==> config.mk <==
export PLATFORM = ihp-sg13g2
export DESIGN_NAME = ram_write_sequencer_flat
export DESIGN_NICKNAME = d
export VERILOG_FILES = /design/src/rtl/ram_write_sequencer_if.sv /design/src/rtl/ram_write_sequencer.sv /design/src/flat_wrapper.sv
export SDC_FILE = /design/constraint.sdc
export NUM_CORES = 1
export LEC_CHECK = 0
export ABC_AREA = 1
export BUFFER_PORTS_ARGS = -buffer_cell sg13g2_buf_2
export CORE_UTILIZATION = 59
export DETAILED_ROUTE_END_ITERATION = 12
export PLACE_DENSITY_LB_ADDON = 0.3
export SETUP_SLACK_MARGIN = 0.05
export SYNTH_ARGS = -nofsm -noshare
export SYNTH_HDL_FRONTEND = slang
export SYNTH_SLANG_ARGS = --single-unit
export TNS_END_PERCENT = 50
==> constraint.sdc <==
create_clock -name clk -period 2 [get_ports clk]
set_clock_uncertainty 0.2 [all_clocks]
set_input_delay 0.3 -clock clk [delete_from_list [all_inputs] [get_ports clk]]
set_output_delay 0.3 -clock clk [all_outputs]
set_load 0.1 [all_outputs]
==> src/rtl/ram_write_sequencer_if.sv <==
// ---------------------------------------------------------------------------
// ram_write_sequencer_if
//   RAM-side bus produced by ram_write_sequencer and consumed by the 4x1-bit
//   DFF RAM (and by board LEDs / verification monitors).
//
//   addr    [1:0]  RAM cell address
//   d              RAM data bit
//   wr_clk         single registered write-clock pulse
//   busy           high while a write sequence is in progress
//
//   master : the sequencer (drives everything)
//   slave  : the RAM / observers (read everything)
// ---------------------------------------------------------------------------
interface ram_write_sequencer_if;

    logic [1:0] addr;
    logic       d;
    logic       wr_clk;
    logic       busy;

    modport master (
        output addr,
        output d,
        output wr_clk,
        output busy
    );

    modport slave (
        input  addr,
        input  d,
        input  wr_clk,
        input  busy
    );

endinterface : ram_write_sequencer_if

==> src/rtl/ram_write_sequencer.sv <==
// ---------------------------------------------------------------------------
// ram_write_sequencer
//   Turns raw push-buttons and a data switch into a clean RAM address, a data
//   bit and a single write-clock pulse. Address and data are frozen for one
//   clock on either side of the pulse so the RAM's address-decoded clock
//   steering can never glitch into the wrong cell. A shadow copy of the four
//   written bits and a write counter are kept for LEDs and verification.
//
//   clk            system clock, rising edge
//   rst_n          asynchronous active-low reset
//   i_btn_write    raw write button (active-high, bouncy, asynchronous)
//   i_btn_next     raw address-advance button (active-high, bouncy)
//   i_sw_data      raw data switch
//   ram            RAM bus (addr, d, wr_clk, busy), master side
//   o_mem_shadow   bit i = last value written to address i
//   o_wr_count     completed writes, mod 16
//   o_d_led        debounced sw_data level
// ---------------------------------------------------------------------------
module ram_write_sequencer #(
    parameter int unsigned DEBOUNCE_CYCLES = 250000,
    parameter int unsigned STROBE_CYCLES   = 4,
    parameter bit          AUTO_INC        = 1'b1
) (
    input  logic                         clk,
    input  logic                         rst_n,
    input  logic                         i_btn_write,
    input  logic                         i_btn_next,
    input  logic                         i_sw_data,
    ram_write_sequencer_if.master        ram,
    output logic [3:0]                   o_mem_shadow,
    output logic [3:0]                   o_wr_count,
    output logic                         o_d_led
);

    // -----------------------------------------------------------------------
    // Widths and constants
    // -----------------------------------------------------------------------
    localparam int unsigned N_IN  = 3;
    localparam int unsigned CH_WR = 0;
    localparam int unsigned CH_NX = 1;
    localparam int unsigned CH_SW = 2;

    localparam int unsigned DB_W  = (DEBOUNCE_CYCLES > 1) ? $clog2(DEBOUNCE_CYCLES) : 1;
    localparam int unsigned STB_W = (STROBE_CYCLES > 1)   ? $clog2(STROBE_CYCLES)   : 1;

    localparam logic [DB_W-1:0]  DB_LAST  = DB_W'(DEBOUNCE_CYCLES - 1);
    localparam logic [STB_W-1:0] STB_LAST = STB_W'(STROBE_CYCLES - 1);

    typedef enum logic [1:0] {
        ST_IDLE  = 2'd0,
        ST_SETUP = 2'd1,
        ST_PULSE = 2'd2,
        ST_HOLD  = 2'd3
    } state_t;

    // -----------------------------------------------------------------------
    // Signals
    // -----------------------------------------------------------------------
    logic [N_IN-1:0] w_raw;
    logic [N_IN-1:0] r_sync1;
    logic [N_IN-1:0] r_sync2;
    logic [N_IN-1:0] r_db;
    logic [N_IN-1:0] r_db_q;
    logic [DB_W-1:0] r_db_cnt [N_IN];

    logic            w_wr_req;
    logic            w_nx_req;

    state_t          r_state;
    logic [1:0]      r_addr;
    logic            r_d;
    logic            r_wr_clk;
    logic            r_busy;
    logic [3:0]      r_mem;
    logic [3:0]      r_wr_count;
    logic [STB_W-1:0] r_stb_cnt;

    assign w_raw = {i_sw_data, i_btn_next, i_btn_write};

    // -----------------------------------------------------------------------
    // 2-FF synchronizers followed by per-input debouncers. The counter only
    // runs while the synced value disagrees with the accepted level, so any
    // bounce shorter than DEBOUNCE_CYCLES samples restarts it from zero.
    // -----------------------------------------------------------------------
    always_ff @(posedge clk or negedge rst_n) begin
        if (!rst_n) begin
            r_sync1 <= '0;
            r_sync2 <= '0;
            r_db    <= '0;
            for (int i = 0; i < N_IN; i++) begin
                r_db_cnt[i] <= '0;
            end
        end else begin
            r_sync1 <= w_raw;
            r_sync2 <= r_sync1;
            for (int i = 0; i < N_IN; i++) begin
                if (r_sync2[i] == r_db[i]) begin
                    r_db_cnt[i] <= '0;
                end else if (r_db_cnt[i] == DB_LAST) begin
                    r_db[i]     <= ~r_db[i];
                    r_db_cnt[i] <= '0;
                end else begin
                    r_db_cnt[i] <= r_db_cnt[i] + DB_W'(1);
                end
            end
        end
    end

    // One-clock requests on debounced press; releases produce nothing.
    assign w_wr_req = r_db[CH_WR] & ~r_db_q[CH_WR];
    assign w_nx_req = r_db[CH_NX] & ~r_db_q[CH_NX];

    // -----------------------------------------------------------------------
    // Write sequencer: IDLE -> SETUP -> PULSE (STROBE_CYCLES) -> HOLD -> IDLE.
    // All RAM-facing outputs are registers so wr_clk is glitch-free.
    // Requests seen outside IDLE are simply dropped.
    // -----------------------------------------------------------------------
    always_ff @(posedge clk or negedge rst_n) begin
        if (!rst_n) begin
            r_state    <= ST_IDLE;
            r_addr     <= '0;
            r_d        <= 1'b0;
            r_wr_clk   <= 1'b0;
            r_busy     <= 1'b0;
            r_mem      <= '0;
            r_wr_count <= '0;
            r_stb_cnt  <= '0;
            r_db_q     <= '0;
        end else begin
            r_db_q <= r_db;
            unique case (r_state)
                ST_IDLE: begin
                    // Write has priority; a simultaneous next request is lost.
                    if (w_wr_req) begin
                        r_d     <= r_db[CH_SW];
                        r_busy  <= 1'b1;
                        r_state <= ST_SETUP;
                    end else if (w_nx_req) begin
                        r_addr <= r_addr + 2'd1;
                    end
                end
                ST_SETUP: begin
                    r_wr_clk  <= 1'b1;
                    r_stb_cnt <= '0;
                    r_state   <= ST_PULSE;
                end
                ST_PULSE: begin
                    if (r_stb_cnt == STB_LAST) begin
                        r_wr_clk <= 1'b0;
                        r_state  <= ST_HOLD;
                    end else begin
                        r_stb_cnt <= r_stb_cnt + STB_W'(1);
                    end
                end
                ST_HOLD: begin
                    // Address still old here; the write is committed on exit.
                    r_mem[r_addr] <= r_d;
                    r_wr_count    <= r_wr_count + 4'd1;
                    if (AUTO_INC) begin
                        r_addr <= r_addr + 2'd1;
                    end
                    r_busy  <= 1'b0;
                    r_state <= ST_IDLE;
                end
                default: begin
                    r_wr_clk <= 1'b0;
                    r_busy   <= 1'b0;
                    r_state  <= ST_IDLE;
                end
            endcase
        end
    end

    // -----------------------------------------------------------------------
    // Output mapping
    // -----------------------------------------------------------------------
    assign ram.addr     = r_addr;
    assign ram.d        = r_d;
    assign ram.wr_clk   = r_wr_clk;
    assign ram.busy     = r_busy;
    assign o_mem_shadow = r_mem;
    assign o_wr_count   = r_wr_count;
    assign o_d_led      = r_db[CH_SW];

endmodule : ram_write_sequencer

==> src/flat_wrapper.sv <==
// flat-port wrapper written by rule: the top's interface ports become plain ports
module ram_write_sequencer_flat 
#(
    parameter int unsigned DEBOUNCE_CYCLES = 250000,
    parameter int unsigned STROBE_CYCLES   = 4,
    parameter bit          AUTO_INC        = 1'b1
)
  (clk, rst_n, i_btn_write, i_btn_next, i_sw_data, o_mem_shadow, o_wr_count, o_d_led, ram_addr, ram_d, ram_wr_clk, ram_busy);
  ram_write_sequencer_if ram_i ();
  input  logic clk;
  input  logic rst_n;
  input  logic i_btn_write;
  input  logic i_btn_next;
  input  logic i_sw_data;
  output logic [3:0] o_mem_shadow;
  output logic [3:0] o_wr_count;
  output logic o_d_led;
  output wire logic [$bits(ram_i.addr)-1:0] ram_addr;
  output wire logic [$bits(ram_i.d)-1:0] ram_d;
  output wire logic [$bits(ram_i.wr_clk)-1:0] ram_wr_clk;
  output wire logic [$bits(ram_i.busy)-1:0] ram_busy;
  assign ram_addr = ram_i.addr;
  assign ram_d = ram_i.d;
  assign ram_wr_clk = ram_i.wr_clk;
  assign ram_busy = ram_i.busy;
  ram_write_sequencer #(.DEBOUNCE_CYCLES(DEBOUNCE_CYCLES), .STROBE_CYCLES(STROBE_CYCLES), .AUTO_INC(AUTO_INC)) u_core (.clk(clk), .rst_n(rst_n), .i_btn_write(i_btn_write), .i_btn_next(i_btn_next), .i_sw_data(i_sw_data), .ram(ram_i), .o_mem_shadow(o_mem_shadow), .o_wr_count(o_wr_count), .o_d_led(o_d_led));
endmodule
======== Yosys cells after proc, flatten, opt, wreduce, memory -nomap -nowiden ========
Index checks and enable logic that the tools add are counted.
storage, ports and cells
  register bits ........................... 82
  bits in latches ......................... 0
  RAM bits ................................ 0
  memory bits (read-only) ................. 0
  word-level logic and storage cells ...... 84
  memories ................................ 0
operators by class
  add/sub/neg operators ................... 6
  multiply operators ...................... 0
  divide/modulo/power cells ............... 0
  magnitude comparators ................... 2
  equal/unequal tests ..................... 15
  shift operators ......................... 0
  multiplexer cells ....................... 21
  bitwise operators ....................... 10
  reduce and logical (&&, ||, !) cells .... 13
operator list
  operator               number
  $mux 18                6
  $add 18x1->18 const B  3
  $eq 18x18->1 const B   3
  $reduce_and 2->1       8
  $mux 2                 5
  $not 1->1              8
  $pmux 2 s2             2
  $pmux 2 s4             1
  $eq 2x2->1 const B     3
  $ne 2x1->1 const B     3
  $add 2x1->2 const B    2
  $add 4x1->4 const B    1
  $bwmux 4               1
  $ne 2x2->1 const B     2
  $pmux 1 s2             2
  $reduce_bool 2->1      2
  $eq 1x1->1             3
  $lt 2x3->1 const B     1
  $mux 1                 3
  $reduce_and 3->1       1
  $and 1x1->1            2
  $demux 1 s2            1
  $eq 2x1->1 const B     1
  $ge 2x1->1 const B     1
  other kinds (2)        2

======== Longest topological paths before layout ========
Gate-level depths: netlist of the first run.
  depth in word-level cells ............... 5
  gate-level depth with buffers ........... 10
  depth with buffers taken out ............ 10

======== Least setup slack after synthesis of the first run ========
Ideal clock, no wire load.
  path type ............................... reg-to-reg
  start point ............................. reg u_core.r_db_cnt[18] in the netlist's numbering
  end point ............................... reg u_core.r_db_cnt[35] in the netlist's numbering
  setup time .............................. 0.119 ns
  arrival ................................. 1.278 ns
  data required time ...................... 1.681 ns
  slack ................................... 0.403 ns
  cell stages (with the launch flop) ...... 10
  period minus slack after synthesis ...... 1.597 ns
  cells stage by stage .................... dfrbpq_1 > nand2_2 > nor3_2 > nand4_1 > nor3_2 > nand4_1 > nor3_2 > nand3_1 > nand2b_2 > nor2b_2
on the way
  cells in the longest elaborated chain, start to end .. 3
  elaborated cells between the ends (all ways) .. 4
  those cells by class .................... add/sub: 1; eq/ne: 1; mux: 2
RTL lines
  what                                                  RTL line                                               text
  start: declaration                                    ram_write_sequencer.sv:64                              logic [DB_W-1:0] r_db_cnt [N_IN];
  start signal: indexed assignment                      ram_write_sequencer.sv:103                             r_db_cnt[i] <= r_db_cnt[i] + DB_W'(1);
  $add 18x1->18 / $eq 18x18->1 (equally long branches)  ram_write_sequencer.sv:103, ram_write_sequencer.sv:99
  $mux 18 *                                             ram_write_sequencer.sv:99                              end else if (r_db_cnt[i] == DB_LAST) begin
  $mux 18 *                                             ram_write_sequencer.sv:97                              if (r_sync2[i] == r_db[i]) begin
Every way passes the cells marked *; elsewhere a longest branch is shown, timed or not.
A chain may end at the register's enable or synchronous reset.

======== Final worst setup path of the first run ========
  start point ............................. reg u_core.r_db_cnt[0] in the netlist's numbering
  end point ............................... reg u_core.r_db_cnt[15] in the netlist's numbering
Same word-level chain as after synthesis.

==> results list, run 1 <==
* First-pass GRT wire length: 15100 µm
- Final hold analysis gives a worst-case slack of -0.00405 ns.
- Total number of clock tree sinks: 82
* Result of the run: complete, but fails checks
- Cell depth of the worst min-delay path: 0
- Routed wire per std cell: 20.0 µm
* DRC violations left: 0
* Register-to-register setup slack: 0.16 ns
- Routability-driven placement finished with a final weighted congestion of 0.463.
- Drt pass-1 iters: 4
* Leak pwr: 248 nW
* RSZ-0062 raised after global routing: true
- By count the netlist is led by sg13g2_dfrbpq_1 (82), sg13g2_nor2_1 (61), sg13g2_inv_1 (58).
* GRT Residual Overflow: 0
- Diodes inserted: 0
- Worst Hold Path EP: u_core.r_sync2[1]
- TritonCTS clock tree: done
- Clock latency reported for the late side of the worst-skew pair: 0.33 ns
- Count of warnings emitted by yosys: 1
* CORE AREA: 10700 µm²
- The design draws 3.35 mW.
- The number of nets in the synthesized netlist is 381.
- R2R depth: 11
* Class of the worst hold path: flip-flop to flip-flop
- Clock-pin slew was measured on the worst setup and hold paths at 0.03 ns.
* Power Dens Cells: 454 nW/µm²
* Initial DRC Count: 158
- Crit path time final: 1.84 ns
- Proportion of layout cells with a drive suffix above 1: 14.3%
- Final HPWL from detailed placement: 6390 µm
- Based on the critical path, the design can be clocked at up to 545 MHz.
* Part of the Yosys area used for sequential elements: 61.7%
- Horizontal die dimension: 140 µm
* Tapcells inserted: 0
* Number of port buffers: 18
- Initial standard-cell utilization of the core: 61.0%
- The longest clock path from root to sink contains 2 buffers.
- Startpoint types: flip-flop
- After detailed routing, the Metal4 layer carries 141 µm of wire.
- From synthesis to final layout, the design area changed by 13.0%.
* Post-synthesis cell type count: 22
* Largest area contributor in the netlist: sg13g2_dfrbpq_1
- Area of the die: 19600 µm²
- CTS H-tree lvls: 4
* Overall die height: 140 µm
- Min-delay src: u_core.r_sync1[1]
- The worst register-to-register path ends at u_core.r_db_cnt[15].
- Primary FF master, synth: sg13g2_dfrbpq_1
- Dividing the detail-routed via count by the number of cells gives 5.81.
* Data required, critical path: 1.99 ns
- Synthesized instance count: 376
- Worst slack at placement: 0.164 ns
- Final hold violations: 1
* Violations in the final reports: hold timing, fanout limit
- The startpoint identified for the worst register-to-register timing path is u_core.r_db_cnt[0].
- Routed length on Metal3: 3640 µm
- Across all layers, the routed design uses 2591 vias.
- Top-Level Pins: 19
- The final layout contains routed wiring with a total length of 8940 µm.
- Worst Setup End Kind: flip-flop
- Top cells by area in the synthesized netlist: sg13g2_dfrbpq_1 (62%), sg13g2_nor2_1 (6.8%), sg13g2_nor3_1 (6.7%), sg13g2_inv_1 (4.8%), sg13g2_nand2_1 (3.5%)
- Final max-slew violation count: 0
* Aggregate global-route resource usage: 6.74%
- The number of global-route vias before repair came to 2625.
* Mean instance size in the synthesized netlist: 17.3 µm²
- Clock root buffer: sg13g2_buf_4
- Placed standard-cell area: 6780 µm²
* Wire length the detailed router placed on Metal2: 5160 µm
- Worst setup path category: flip-flop to flip-flop
- The cell area that synthesis handed to floorplanning was 6520 µm².
- IR drop worst, VDD: 2.96 mV
- Setup violations remaining at the end of the flow were counted as 0.
- Placement row count: 27
- Once layout is done, the placed cells without fillers occupy 7360 µm².
* Max-cap violations: 0
- The most common cell in the synthesized netlist is sg13g2_dfrbpq_1.
* Transition time at the pin with the least slew margin: 0.224 ns
- After synthesis the netlist holds a flip-flop and latch count of 82.
- Initial antenna violation count: 0
- Max transition margin: 91.1%
* Clock buffers created by TritonCTS: 17
- Entering global routing, the biggest net connects 17 pins.
- The share of synthesized area in the top cell type comes to 61.7%.
- Fin worst setup slack: 0.164 ns
- Peak fanout along the critical path: 5
- Number of nets with antenna violations after detailed routing: 0
- After layout, the worst path uses 91.8% of the clock period.
* Nets: 439
- The number of max-fanout violations in the final report is 1.
- Arrival @ worst endpoint: 1.82 ns
* Aggregate negative setup slack: 0 ns
- In this run, post-CTS repair resized a total of 0 instances.
## metrics by stage
step                      hold WS, ns  utilization [%]  cells
after floorplan               -0.0164                -    376
after global placement        -0.0157             63.5    407
after detailed placement      -0.0144             63.5    407
after CTS                     0.00157             68.6    443
after global routing          0.00193             68.9    446
final                        -0.00405             68.9    446
## flip-flops by register name, summed over array words and instances (netlist names)
signal and flops:
u_core.o_mem_shadow 4, u_core.o_wr_count 4, u_core.r_db 3, u_core.r_db_cnt 54
u_core.r_db_q 2, u_core.r_state 2, u_core.r_stb_cnt 2, u_core.r_sync1 3
u_core.r_sync2 3, u_core.ram.addr 2, u_core.ram.busy 1, u_core.ram.d 1
u_core.ram.wr_clk 1
## cell type report
class / count / area (µm²)
clock inverters: 14 / 76.2
clock buffers: 17 / 392
repair buffers: 42 / 399
fillers: 484 / 3320
flip-flops and latches: 82 / 4020
multi-input cells: 233 / 2160
inverters: 58 / 316
## power by group
part | internal, mW | switching (mW) | total (mW)
clock network | 0.624 | 0.424 | 1.05
registers | 2.23 | 0.00696 | 2.24
logic | 0.0193 | 0.0402 | 0.0595
## layer usage
layer   global-route usage [%]  up-vias  part of all wire [%]
Metal1                       -     1415                     -
Metal2                    18.1     1149                    58
Metal3                    9.86       27                    41
Metal4                  0.0238        0                   1.6
Metal5                       0        -                     0
## critical path, stage by stage, from the launching register on
cell and delay (ns):
sg13g2_dfrbpq_1 0.21, sg13g2_nand2_2 0.08, sg13g2_nor3_2 0.15, sg13g2_nand4_1 0.22
sg13g2_nor3_2 0.17, sg13g2_nand4_1 0.15, sg13g2_buf_2 0.12, sg13g2_nor2_2 0.08
sg13g2_nand2_2 0.07, sg13g2_nor2b_1 0.09, sg13g2_nor2_1 0.05, sg13g2_nor3_1 0.11
## cells in the final DEF (no fill, tap or decap), drive strengths merged
| cell type | n |
|---|---|
| a21oi | 5 |
| buf | 54 |
| dfrbpq | 82 |
| dlygate4sd3 | 5 |
| inv | 72 |
| mux2 | 3 |
| nand2 | 37 |
| nand2b | 5 |
| nand3 | 7 |
| nand3b | 1 |
| nand4 | 13 |
| nor2 | 65 |
| nor2b | 13 |
| nor3 | 58 |
| nor4 | 7 |
| o21ai | 11 |
| xnor2 | 4 |
| xor2 | 4 |
## timing repair
action	in CTS	in global routing
hold buffers	5	0
endpoints found under the setup margin	0	8
hold endpoints to repair	6	0
setup buffers	0	3
## worst max-delay path by stage
stage,depth (start not counted),start,slack (ns),endpoint
floorplan,9,u_core.r_db_cnt[18],0.40,u_core.r_db_cnt[35]
global placement,9,u_core.r_db_cnt[18],0.27,u_core.r_db_cnt[35]
detailed placement,10,u_core.r_db_cnt[0],0.16,u_core.r_db_cnt[15]
CTS,10,u_core.r_db_cnt[0],0.15,u_core.r_db_cnt[15]
global route,11,u_core.r_db_cnt[0],0.001,u_core.r_db_cnt[15]
finish,11,u_core.r_db_cnt[0],0.16,u_core.r_db_cnt[15]
## cell families (layout without fill, tap and decap cells)
kind of cell	count (synthesis)	in the layout	share of synthesized area [%]
AOI/OAI and AO/OA	16	16	2.23
xor gates and xnor gates	8	8	1.78
buffers and inverters	61	131	5.18
DFF	82	82	61.7
muxes	3	3	0.835
and+or+nand+nor	206	206	28.3
No activity file was read; power rests on OpenSTA's default activity.
==> run 2: changes to the inputs <==
- CORE_UTILIZATION: 59 -> 64
- clock period: 2 -> 2.35 ns (I/O delays scaled with it)
==> run 2 against run 1 <==
Compared with the run above:
- sequential share of layout area is 0.20 points higher
- worst hold slack better by 0.0015 ns
- flip-flop and latch count stayed put
- register-to-register slack better by 0.31 ns
- via count is 4.1% higher
- highest routed layer unchanged
- the flow still finishes with violations (hold timing, fanout limit)
- total power is 14% lower
- maximum frequency is 2.0% lower
==> results list, run 2 (synthesis results as in run 1) <==
- Result of the run: complete, but fails checks
- Violations in the final reports: hold timing, fanout limit
* TritonCTS clock tree: done
- Worst flop-to-flop path startpoint: u_core.r_db_cnt[18]
- The filler cells instantiated in the layout total 372.
- Data arrives at the worst endpoint at 1.89 ns.
* Class of the worst hold path: flip-flop to flip-flop
* Final setup violation count: 0
- Area added between synthesis and finish: 12.6%
- Global routing used 7.61% of the available tracks.
- Routed wire per std cell: 21.2 µm
- The most numerous cell type found on the critical path is sg13g2_nor3_2.
- Worst Setup End Kind: flip-flop
- The library cells used most frequently in the layout, excluding fill and tap cells, are sg13g2_dfrbpq_1 (82), sg13g2_inv_1 (72), sg13g2_nor2_1 (61), sg13g2_nor3_1 (48), sg13g2_nand2_1 (31).
- Slowest stage cell, crit path: sg13g2_nand4_1
- RSZ-0062 raised after global routing: false
- Number of global-route vias before repair: 2703
- For this run, design rule violations remaining after detail routing come to 0.
- The signal on the critical path passes through nand2_2, nor3_2, nand4_1, nor3_2, nand4_1, nor3_2, nand3_1, nand2b_2, nor2b_2.
- Clock buffers created by TritonCTS: 17
- Final max-slew violation count: 0
* Aggregate negative setup slack: 0 ns
- Routability Congestion: 0.453
- Cell depth of the worst min-delay path: 0
- Peak per-stage delay on the critical path: 0.24 ns
* Number of nets with antenna violations after detailed routing: 0
- The smallest clock period supported by the final layout is computed as 1.87 ns.
- Reg clk slew, reported paths: 0.03 ns
- IR drop worst, VDD: 4.14 mV
* CORE AREA: 9860 µm²
- The design received a total of 0 well taps at floorplan.
- Metal4 WL: 296 µm
- Once layout is complete, the cells apart from fillers number 444.
* Vias per Instance: 6.08
- The final critical path takes up 79.7% of the cycle.
- Summed over all nets, wire length on Metal3 after detailed routing comes to 3760 µm.
- u_core.r_db_cnt holds more flip-flops than any other register.
- CTS H-tree lvls: 4
* Placement row count: 26
- The die is 136 µm wide.
- Peak fanout along the critical path: 5
* Worst setup path category: flip-flop to flip-flop
- For this configuration, the core starts out at a cell density of 66.1%.
- The worst hold path terminates at u_core.r_sync2[2].
* Transition time at the pin with the least slew margin: 0.233 ns
- Initial DRC Count: 149
* Overall die height: 136 µm
* Pins over their fanout limit: 1
* Initial antenna violation count: 0
- The worst setup path is launched from a flip-flop.
* Longest Clk Path Bufs: 2
- In this run the tightest slew margin relative to its limit is 90.7%.
- CTS saw 82 sinks.
- Wire length the detailed router placed on Metal2: 5340 µm
- Register-to-register setup slack: 0.48 ns
- Final hold violations: 1
- Number of instances in the placed design: 408
* Leading cell type in the layout, fill and taps excluded: sg13g2_dfrbpq_1
* # Post-CTS Setup Buffers: 0
* Final HPWL from detailed placement: 6840 µm
- The cell sitting at the root of the clock tree is a sg13g2_buf_4.
- 0 antenna diodes ended up in the layout.
* Number of flip-flops under the largest register name: 54
* Largest net degree at the start of global routing: 17
- First-pass GRT wire length: 15800 µm
- Wires add up to 9400 µm.
- R2R depth: 9
- For the worst-skew pair, the clock arrives at the later sink with an insertion delay of 0.34 ns.
* Power Dens Cells: 391 nW/µm²
- Worst r2r dst: u_core.r_db_cnt[35]
- In this run the most critical hold path is launched from u_core.r_sync1[2].
* Maximum clock rate: 534 MHz
- After the last flow step, the layout net total stands at 437.
* Routed vias: 2698
- Across the run, the number of max-cap violations was 0.
* Drt pass-1 iters: 5
- Data required, critical path: 2.37 ns
- Leak pwr: 208 nW
- The post-route netlist has 13.5% of its cells at a drive strength greater than 1.
- Hold slack final: -0.00254 ns
* Top-Level Pins: 19
- Number of port buffers: 18
* Area of the die: 18500 µm²
- For this run the aggregate overflow at the end of global routing stands at 0.
## run 2: cell count changes in the layout (fill, tap and decap cells not counted)
cell / before / now
sg13g2_buf_2: 23 / 20
sg13g2_buf_4: 2 / 1
sg13g2_buf_1: 13 / 15
## run 2: worst max-delay path by stage
| stage | start | endpoint | depth (start not counted) |
|---|---|---|---|
| floorplan | u_core.r_db_cnt[18] | u_core.r_db_cnt[35] | 9 |
| global placement | u_core.r_db_cnt[0] | u_core.r_db_cnt[17] | 9 |
| detailed placement | u_core.r_db_cnt[18] | u_core.r_db_cnt[35] | 9 |
| CTS | u_core.r_db_cnt[18] | u_core.r_db_cnt[35] | 9 |
| global route | u_core.r_db_cnt[18] | u_core.r_db_cnt[35] | 9 |
| finish | u_core.r_db_cnt[18] | u_core.r_db_cnt[35] | 9 |
## run 2: per-layer routing
metal	global-route usage (%)	up-vias	part of all wire [%]
Metal2	21.1	1212	57
Metal5	0	-	0
Metal3	10.5	69	40
Metal4	0.0511	0	3.1
Metal1	-	1417	-
## run 2: cell type report
class                   count  area (µm²)  area share (%)
flip-flops and latches     82        4020            54.8
multi-input cells         233        2160            29.5
clock buffers              17         392            5.34
repair buffers             40         372            5.07
inverters                  58         316            4.30
clock inverters            14        76.2            1.04
## run 2: critical path: cells and delay by family, from the launching register on
family	cells	cell delay, ns
flops	1	0.21
simple gates	9	1.34
## run 2: report_power, final
| part | internal (mW) | total [mW] | switching, mW |
|---|---|---|---|
| Combinational | 0.0167 | 0.0516 | 0.0349 |
| Clock | 0.531 | 0.909 | 0.378 |
| Sequential | 1.90 | 1.90 | 0.00600 |
## run 2: timing repair
item	4_1_cts	5_1_grt
hold buffers	5	0
endpoints found under the hold margin	5	0
gates resized for setup	0	0
## run 2: per-stage QoR
stage	setup WS, ns	utilization (%)	hold slack (ns)	area [µm²]	power (mW)
after global routing	0.292	74.4	0.00400	7330	2.95
after CTS	0.483	74.4	0.00198	7330	2.88
after global placement	0.600	68.8	-0.0147	6780	1.97
after floorplan	0.753	-	-0.0164	6520	1.94
after detailed placement	0.501	68.8	-0.0127	6780	1.97
final	0.477	74.4	-0.00254	7330	2.86
==> run 3: changes to the inputs <==
- ABC_AREA: 1 -> 0
- CORE_UTILIZATION: 64 -> 54
- clock period: 2.35 -> 1.6 ns (I/O delays scaled with it)
==> run 3 against run 2 <==
Compared with the run above:
- global-route usage fell by 1.4 points
- wire length fell by 2.4%
- the run still ends with hold timing, fanout limit unresolved
- combinational power is 44% higher
- synthesized cell count down 3.5%
- maximum frequency up 37%
- critical path type unchanged
==> results list, run 3 <==
- The net count of the finished layout is 430.
- Post-synthesis cell type count: 28
* Number of nets with antenna violations after detailed routing: 0
* CTS H-tree lvls: 4
* Top cells by area in the synthesized netlist: sg13g2_dfrbpq_1 (58%), sg13g2_xnor2_1 (7.7%), sg13g2_nor2_1 (5.3%), sg13g2_xor2_1 (3.6%), sg13g2_nand4_1 (3.4%)
- Number of flip-flops under the largest register name: 54
* Result of the run: complete, but fails checks
* Clock buffers created by TritonCTS: 17
- Arrival @ worst endpoint: 1.38 ns
- The final count of hold timing violations was 1.
* Post-Synthesis Net Count: 368
- The number of placed instances, taps included, is 401.
- Routed wire per std cell: 21.0 µm
* Reg clk slew, reported paths: 0.03 ns
- Clock tree synthesis found a total of 82 sinks.
- Final HPWL from detailed placement: 6670 µm
- Metal4 WL: 164 µm
- After technology mapping, the gate count stands at 363.
- Mean instance size in the synthesized netlist: 19.1 µm²
- Peak fanout along the critical path: 7
- The library cells used most frequently in the layout, excluding fill and tap cells, are sg13g2_dfrbpq_1 (82), sg13g2_nor2_1 (51), sg13g2_xnor2_1 (37), sg13g2_buf_1 (29), sg13g2_inv_1 (28).
* Aggregate global-route resource usage: 6.19%
* RSZ-0062 raised after global routing: false
* Placed standard-cell area: 7250 µm²
- The first routing iteration left 136 violations.
* Top cell type's share of synthesized area: 57.8%
- Clock root buffer: sg13g2_buf_4
- Final max-slew violation count: 0
- Final core utilization: 63.1%
* TritonCTS clock tree: done
- Overall die height: 148 µm
- Summing all non-filler instances in the final layout gives an area of 7800 µm².
- In this run, post-CTS repair resized a total of 0 instances.
- Number of port buffers: 18
- Aggregate negative setup slack: 0 ns
- Tapcells inserted: 0
- The die is 148 µm wide.
- After detailed routing, the wire length on Metal2 is 4860 µm.
- Measured against its own limit, the worst slew margin works out to 87.7%.
- The number of antenna violations at the first check in global routing is 0.
* Worst slack at placement: 0.232 ns
- Leak pwr: 326 nW
* Worst Setup End Kind: flip-flop
- Crit path time final: 1.37 ns
- Largest area contributor in the netlist: sg13g2_dfrbpq_1
* Routability Congestion: 0.454
- Proportion of layout cells with a drive suffix above 1: 10.5%
- Primary FF master, synth: sg13g2_dfrbpq_1
- Area of the die: 22000 µm²
- Leading cell type in the layout, fill and taps excluded: sg13g2_dfrbpq_1
- Startpoint types: flip-flop
* Total of flip-flops plus latches after synthesis: 82
* Routed length on Metal3: 4140 µm
- Quantity of hold-fixing buffers added after cts: 5
- The mapped netlist covers 6950 µm².
* Clock latency reported for the late side of the worst-skew pair: 0.33 ns
- For this run, the register share of the synthesized area comes to 57.8%.
- 19 I/O pins were placed.
- From synthesis to final layout, the design area changed by 12.3%.
* Routed vias: 2753
* Drt pass-1 iters: 4
* Number of cells in the finished layout apart from fillers: 437
* Hold slack final: -0.000644 ns
* Count of warnings emitted by yosys: 1
- CORE AREA: 12400 µm²
* Max-cap violations: 0
- Wires add up to 9170 µm.
* Class of the worst hold path: flip-flop to flip-flop
- Power comes to 4.19 mW.
- Violations in the final reports: hold timing, fanout limit
* First-pass GRT wire length: 16200 µm
- Largest net degree at the start of global routing: 17
* Pins over their fanout limit: 1
- Once the floorplan was initialized, standard cells occupied 56.2% of the core.
- IR analysis of the VDD net gives a maximum drop of 5.09 mV.
- sg13g2_dfrbpq_1 is the most common cell in the netlist.
- Power Dens Cells: 537 nW/µm²
* DRC violations left: 0
- Synth top cells by count: sg13g2_dfrbpq_1 (82), sg13g2_nor2_1 (51), sg13g2_xnor2_1 (37)
- The register with the most flip-flops in the final layout is u_core.r_db_cnt.
- Transition time at the pin with the least slew margin: 0.308 ns
* Fraction of the cycle the final worst path needs: 85.8%
* # Post-CTS Setup Buffers: 0
- Longest Clk Path Bufs: 2
- Number of global-route vias before repair: 2832
- Data on the critical path is required at its endpoint by 1.61 ns.
- Worst setup path category: flip-flop to flip-flop
- The number of antenna diodes in the final layout is 0.
- Fin worst setup slack: 0.228 ns
- Placement row count: 29
- GRT Residual Overflow: 0
- Vias per Instance: 6.30
* Final setup violation count: 0
* Maximum clock rate: 729 MHz
==> run 3: changes by cell type after synthesis, sizes merged, moves of 14 or more <==
cell and delta:
xnor2 +33, nand2 -16, nor4 +14, inv -44, nor3 -45
==> run 3: worst paths after layout <==
| path | start | endpoint | slack, ns | depth (start not counted) |
|---|---|---|---|---|
| worst max-delay path | u_core.r_db_cnt[18] | u_core.r_db_cnt[34] | 0.23 | 6 |
| worst min-delay path | u_core.r_sync1[2] | u_core.r_sync2[2] | -0.0006 | 0 |
| worst max register to register | u_core.r_db_cnt[18] | u_core.r_db_cnt[34] | 0.23 | 6 |
| worst min register to register | u_core.r_sync1[2] | u_core.r_sync2[2] | -0.0006 | 0 |
| max in group asynchronous | rst_n | u_core.r_db_cnt[52] | 0.81 | 3 |
| min in group asynchronous | rst_n | u_core.r_db_cnt[19] | 0.07 | 2 |
==> run 3: final cells by class <==
cell class	instances	area, µm²
multi-input combinational	255	2760
inverter	14	76.2
clock buffer	17	392
sequential	82	4020
clock inverter	14	76.2
fill	598	4560
timing repair buffer	55	483
==> run 3: metal layers <==
layer   vias up  part of all wire (%)  global-route usage [%]
Metal3       50                    45                    9.75
Metal5        -                     0                       0
Metal2     1246                    53                    15.7
Metal1     1457                     -                       -
Metal4        0                   1.8                       0
==> run 3: kinds of logic after synthesis <==
kind of cell | count (synthesis) | synth area share (%)
AO/OA/AOI/OAI | 22 | 2.98
XOR/XNOR | 54 | 11.3
buffers and inverters | 26 | 2.48
flip-flops | 82 | 57.8
multiplexers | 9 | 2.35
AND/OR/NAND/NOR | 170 | 23.1
==> run 3: worst max-delay path, stage by stage (launching register included) <==
cell             delay (ns)
sg13g2_dfrbpq_1        0.23
sg13g2_nand4_1         0.13
sg13g2_buf_1           0.14
sg13g2_buf_1           0.15
sg13g2_nor4_1          0.22
sg13g2_xnor2_1         0.13
sg13g2_nor3_1          0.05
==> run 3: power breakdown <==
part,switching [mW],internal [mW]
logic,0.0465,0.0278
clock network,0.527,0.779
registers,0.0157,2.79
total,0.589,3.60
